File: config.mk
export PLATFORM = ihp-sg13g2
export DESIGN_NAME = wb_dsp_scoreboard
export DESIGN_NICKNAME = d
export VERILOG_FILES = /design/src/rtl/wb_dsp_scoreboard.sv
export SDC_FILE = /design/constraint.sdc
export NUM_CORES = 1
export LEC_CHECK = 0
export BUFFER_PORTS_ARGS = -buffer_cell sg13g2_buf_2
export CAP_MARGIN = 20
export CORE_MARGIN = 24
export CORE_UTILIZATION = 35
export DETAILED_ROUTE_END_ITERATION = 12
export MAX_ROUTING_LAYER = Metal4
export SKIP_CTS_REPAIR_TIMING = 1
export SYNTH_ARGS = -nofsm -noshare
export SYNTH_HDL_FRONTEND = slang
export SYNTH_SLANG_ARGS = --single-unit
export TNS_END_PERCENT = 20
File: constraint.sdc
create_clock -name wb_clk -period 6.1 [get_ports wb_clk]
set_input_delay 0.305 -clock wb_clk [delete_from_list [all_inputs] [get_ports wb_clk]]
set_output_delay 0.305 -clock wb_clk [all_outputs]
set_load 0.05 [all_outputs]
File: src/rtl/wb_dsp_scoreboard.sv
// Multi-lane result scoreboard: per-channel expected queues compared in order
// against measured words, with tallies, first-failure capture and a verdict FSM.
module wb_dsp_scoreboard #(
    parameter int DATA_WIDTH = 32,
    parameter int CHANNELS   = 4,
    parameter int DEPTH      = 8,
    parameter int NUM_TESTS  = 16,
    parameter int FAIL_LIMIT = 0,
    parameter int CNT_W      = 16
) (
    input  logic                                         wb_clk,
    input  logic                                         wb_rst_n,
    input  logic                                         start,
    input  logic                                         finish,
    input  logic [CHANNELS-1:0]                          exp_valid,
    input  logic [CHANNELS*DATA_WIDTH-1:0]               exp_data,
    output logic [CHANNELS-1:0]                          exp_ready,
    input  logic [CHANNELS-1:0]                          act_valid,
    input  logic [CHANNELS*DATA_WIDTH-1:0]               act_data,
    input  logic [DATA_WIDTH-1:0]                        cmp_mask,
    output logic [CNT_W-1:0]                             test_count,
    output logic [CNT_W-1:0]                             fail_count,
    output logic                                         busy,
    output logic                                         test_passed,
    output logic                                         test_failed,
    output logic [((CHANNELS > 1) ? $clog2(CHANNELS) : 1)-1:0] ff_chan,
    output logic [CNT_W-1:0]                             ff_index,
    output logic [DATA_WIDTH-1:0]                        ff_exp,
    output logic [DATA_WIDTH-1:0]                        ff_act,
    output logic [1:0]                                   ff_cause
);

    localparam int PTR_W = $clog2(DEPTH);
    localparam int CH_W  = (CHANNELS > 1) ? $clog2(CHANNELS) : 1;

    typedef enum logic [2:0] {S_IDLE, S_RUN, S_CHECK, S_PASSED, S_FAILED} state_t;

    state_t state, state_nxt;

    logic [PTR_W:0]          wr_ptr [CHANNELS];
    logic [PTR_W:0]          rd_ptr [CHANNELS];
    logic [DATA_WIDTH-1:0]   mem    [CHANNELS][DEPTH];
    logic [DATA_WIDTH-1:0]   head   [CHANNELS];
    logic [CHANNELS-1:0]     full, empty, push, pop, cmp, fail;

    logic                    run, abort, pass_cond;
    logic [CNT_W-1:0]        n_cmp, n_fail, sel_rank;
    logic                    ff_hit;
    logic [CH_W-1:0]         sel_chan;
    logic [DATA_WIDTH-1:0]   sel_exp, sel_act;
    logic [1:0]              sel_cause;

    function automatic logic [CNT_W-1:0] sat_add(input logic [CNT_W-1:0] a,
                                                 input logic [CNT_W-1:0] b);
        logic [CNT_W:0] s;
        s = {1'b0, a} + {1'b0, b};
        return s[CNT_W] ? '1 : s[CNT_W-1:0];
    endfunction

    assign run       = (state == S_RUN);
    assign exp_ready = run ? ~full : '0;
    // Full is taken from registered pointers, so a push to a full queue is dropped even if a pop frees a slot.
    assign push      = exp_valid & exp_ready;
    assign cmp       = run ? act_valid : '0;
    assign pop       = cmp & ~empty;

    always_comb begin
        for (int c = 0; c < CHANNELS; c++) begin
            empty[c] = (wr_ptr[c] == rd_ptr[c]);
            full[c]  = (wr_ptr[c][PTR_W] != rd_ptr[c][PTR_W]) &&
                       (wr_ptr[c][PTR_W-1:0] == rd_ptr[c][PTR_W-1:0]);
            head[c]  = mem[c][rd_ptr[c][PTR_W-1:0]];
            fail[c]  = cmp[c] && (empty[c] ||
                       (((head[c] ^ act_data[c*DATA_WIDTH +: DATA_WIDTH]) & cmp_mask) != '0));
        end
    end

    // Tally this cycle's compares; the lowest failing channel is the capture candidate.
    always_comb begin
        n_cmp     = '0;
        n_fail    = '0;
        ff_hit    = 1'b0;
        sel_chan  = '0;
        sel_rank  = '0;
        sel_exp   = '0;
        sel_act   = '0;
        sel_cause = 2'b00;
        for (int c = 0; c < CHANNELS; c++) begin
            if (fail[c] && !ff_hit) begin
                ff_hit    = 1'b1;
                sel_chan  = CH_W'(c);
                sel_rank  = n_cmp;
                sel_exp   = empty[c] ? '0 : head[c];
                sel_act   = act_data[c*DATA_WIDTH +: DATA_WIDTH];
                sel_cause = empty[c] ? 2'b10 : 2'b01;
            end
            if (cmp[c])  n_cmp  = n_cmp + CNT_W'(1);
            if (fail[c]) n_fail = n_fail + CNT_W'(1);
        end
    end

    assign pass_cond = (fail_count == '0) && (test_count == CNT_W'(NUM_TESTS)) && (&empty);

    if (FAIL_LIMIT != 0) begin : g_abort
        assign abort = (fail_count >= CNT_W'(FAIL_LIMIT));
    end else begin : g_no_abort
        assign abort = 1'b0;
    end

    always_comb begin
        state_nxt = state;
        if (start) begin
            state_nxt = S_RUN;
        end else begin
            case (state)
                S_RUN:   if (abort) state_nxt = S_FAILED;
                         else if (finish) state_nxt = S_CHECK;
                S_CHECK: state_nxt = pass_cond ? S_PASSED : S_FAILED;
                default: ;
            endcase
        end
    end

    always_ff @(posedge wb_clk or negedge wb_rst_n) begin
        if (!wb_rst_n) state <= S_IDLE;
        else           state <= state_nxt;
    end

    // NOTE: queue storage has no reset; pointers alone define which entries are valid.
    always_ff @(posedge wb_clk) begin
        for (int c = 0; c < CHANNELS; c++)
            if (push[c]) mem[c][wr_ptr[c][PTR_W-1:0]] <= exp_data[c*DATA_WIDTH +: DATA_WIDTH];
    end

    always_ff @(posedge wb_clk or negedge wb_rst_n) begin
        if (!wb_rst_n) begin
            for (int c = 0; c < CHANNELS; c++) begin
                wr_ptr[c] <= '0;
                rd_ptr[c] <= '0;
            end
            test_count <= '0;
            fail_count <= '0;
            ff_chan    <= '0;
            ff_index   <= '0;
            ff_exp     <= '0;
            ff_act     <= '0;
            ff_cause   <= 2'b00;
        end else if (start) begin
            for (int c = 0; c < CHANNELS; c++) begin
                wr_ptr[c] <= '0;
                rd_ptr[c] <= '0;
            end
            test_count <= '0;
            fail_count <= '0;
            ff_chan    <= '0;
            ff_index   <= '0;
            ff_exp     <= '0;
            ff_act     <= '0;
            ff_cause   <= 2'b00;
        end else begin
            for (int c = 0; c < CHANNELS; c++) begin
                if (push[c]) wr_ptr[c] <= wr_ptr[c] + 1'b1;
                if (pop[c])  rd_ptr[c] <= rd_ptr[c] + 1'b1;
            end
            test_count <= sat_add(test_count, n_cmp);
            fail_count <= sat_add(fail_count, n_fail);
            if (ff_hit && ff_cause == 2'b00) begin
                ff_chan  <= sel_chan;
                ff_index <= sat_add(test_count, sel_rank);
                ff_exp   <= sel_exp;
                ff_act   <= sel_act;
                ff_cause <= sel_cause;
            end else if (state == S_CHECK && !pass_cond && ff_cause == 2'b00) begin
                ff_cause <= 2'b11;
                ff_index <= test_count;
            end
        end
    end

    assign busy        = (state == S_RUN) || (state == S_CHECK);
    assign test_passed = (state == S_PASSED);
    assign test_failed = (state == S_FAILED);

endmodule

==> results_dict.tcl <==
set metrics [dict create \
    synthCells 4462 \
    r2r-start "rd_ptr[5]" \
    clock_path_buffers 4 \
    hpwl_um 230000 \
    drv_cap 0 \
    period_needed_ns 4.43 \
    setup_ws_ns 1.67 \
    grt_pass1_vias 41262 \
    syn-cell-area_sq_mm 0.107 \
    critPathArrivalTime_ns 4.73 \
    setup_violations 0 \
    synthDistinctLibCells 38 \
    wl_per_cell_um 47.1 \
    yosysSeqAreaShare 0.538 \
    drt_pass1_iterations 5 \
    nNetsFinal 6263 \
    die_w_um 601 \
    synth_top_area_cell "dfrbpq_1" \
    die_h_um 601 \
    skew_ns 0.0241 \
    synth.top_cell.area_share 0.538 \
    outcome "finished with violations" \
    vias_per_cell 6.61 \
    drcViolationCount 0 \
    path_clk_slew_ns 0.03 \
    tritoncts "built" \
    timing.fmax_mhz 226 \
    worstHoldPathCells 2 \
    pwr_density_cell_mw_per_mm2 190 \
    pre_cts_ws_ns 1.85 \
    min_to "mem[1][95]" \
    cp_max_fo 8 \
    drive_gt1_frac 0.108 \
    worstMarginPinSlew_ns 1.07 \
    grt_util_all_layers 0.135 \
    die_area_sq_mm 0.361 \
    h-tree-depth 5 \
    start_kind "register" \
    ant_nets 0 \
    coreArea_sq_mm 0.303 \
    rows 145 \
    r2r-end "ff_exp[22]" \
    cts_buffers 196 \
    r2r_cells 18 \
    routabilityCongestion 0.703 \
    grt_setup_unrepaired "false" \
    hp-class "input port to register" \
    drt_iter0_markers 3050 \
    grt_pass1_wl_um 386000 \
    synth_ff_type "dfrbpq_1" \
    antenna_found_initial 37 \
    total_leakage_power_nw 11900 \
    synthTopCellsByCount "mux2_1 (1322), dfrbpq_1 (1175), buf_1 (381)" \
    routed_wl_um 283000 \
    required_ns 6.40 \
    synth_warnings 1 \
    fin_crit_sh 0.725 \
    ys_ff_latch 1175 \
    utilization 0.415 \
    final_cells 5998 \
    final-hold-violation-count 0 \
    rrSetupSlack_ns 1.67 \
    worstSetupPathType "register to register" \
    gr-total-overflow 0 \
    violations "max-fanout violations" \
    fin_tns_setup_ns 0 \
    hold_path_startpoint "exp_data[63]" \
    vias 39634 \
    tap_cells 0 \
    critPathCaptureType "register" \
    slew_headroom 0.572 \
    netlist_top_cells_area "dfrbpq_1 (54%), mux2_1 (22%), mux4_1 (7.4%)" \
    cts.sinks 1175 \
    yosys.cell_count.top_type "mux2_1" \
    placedCellCount 5752 \
    clk_latency_ns 0.44 \
    drv_fanout 1 \
    grt_start_max_net_pins 17 \
    slew_viol_final 0 \
    root_buffer "buf_16" \
    areaGrowthSynthToFinish_pct 17.4 \
    numPortBuffers 422 \
    syn_area_per_cell_sq_um 24.0 \
    irDropWorstVdd_mv 2.97 \
    initial_core_util 0.353 \
    ios 423 \
]
area by class of cell:
cell class,instances,area (sq um)
diodes,23,125
clock buffers,209,9480
clock inverters,1,5.44
fillers,17426,177000
inverters,34,185
multi-input cells,2713,44000
flip-flops and latches,1175,57600
tie cells,1024,7430
repair buffers,819,6830
through the flow:
step | area [sq um] | hold WS (ns) | power (mW)
finish | 126000 | 0.118 | 23.9
global route | 126000 | 0.0000452 | 24.5
CTS | 125000 | -0.0710 | 23.8
detailed placement | 116000 | 0.304 | 16.4
global placement | 116000 | 0.293 | 16.3
floorplan | 114000 | 0.299 | 15.1
layer usage:
layer | part of all wire | up-vias | track usage | wire, um
Metal1 | - | 19217 | - | -
Metal3 | 0.46 | 1391 | 0.164 | 131000
Metal4 | 0.065 | 0 | 0.0111 | 18300
Metal5 | 0 | - | - | 0
Metal2 | 0.47 | 19026 | 0.222 | 134000
power breakdown:
part / switching [mW] / total, mW / internal, mW
sequential: 0.539 / 12.7 / 12.2
clock: 2.49 / 7.48 / 4.98
combinational: 1.87 / 3.65 / 1.77
placed cells by master, fill, tap and decap left out, types with 55 or more instances in the layout:
master       n
mux2_1    1322
dfrbpq_1  1175
tiehi     1024
buf_2      425
buf_1      381
mux4_1     209
buf_16     209
nor2_1     166
nand2_1    151
xor2_1     141
a22oi_1    123
a21oi_1     81
and2_1      80
o21ai_1     57
nand3_1     55
nand4_1     55
a221oi_1    55
worst max path at each step:
stage | start | endpoint | slack [ns] | depth (start not counted)
2_1_floorplan | rd_ptr[5] | ff_index[10] | 3.66 | 18
3_3_place_gp | rd_ptr[5] | ff_exp[22] | 1.86 | 18
3_5_place_dp | rd_ptr[5] | ff_exp[22] | 1.85 | 18
4_1_cts | rd_ptr[5] | ff_exp[30] | 1.79 | 17
5_1_grt | rd_ptr[5] | ff_exp[21] | 1.40 | 18
6_report | rd_ptr[5] | ff_exp[22] | 1.67 | 18
state kept, by name, indices dropped and copies added, names as in the netlist:
register	cells
test_count	16
ff_cause	2
rd_ptr	16
wr_ptr	16
ff_exp	32
ff_chan	2
ff_act	32
state	3
ff_index	16
fail_count	16
mem	1024
cells by family after synthesis:
family	after synthesis	synth area share
compound gates	328	0.0331
xor+xnor	171	0.0232
buf+inv	573	0.0504
flops	1175	0.538
mux	1533	0.299
other cells	1	0.0000678
simple gates	681	0.0561
critical path, cell delays in order, from the launching register on:
cell      delay [ns]
dfrbpq_1        0.31
buf_1           0.29
buf_1           0.31
buf_1           0.27
mux2_1          0.21
mux4_1          0.31
xor2_1          0.14
a22oi_1         0.10
and3_1          0.17
nand4_1         0.44
a22oi_1         0.39
a21oi_1         0.25
buf_1           0.20
buf_1           0.18
buf_1           0.17
buf_1           0.17
buf_1           0.18
nand4_1         0.08
nor2b_1         0.12
Note: power is estimated with default switching activity, not from simulation.
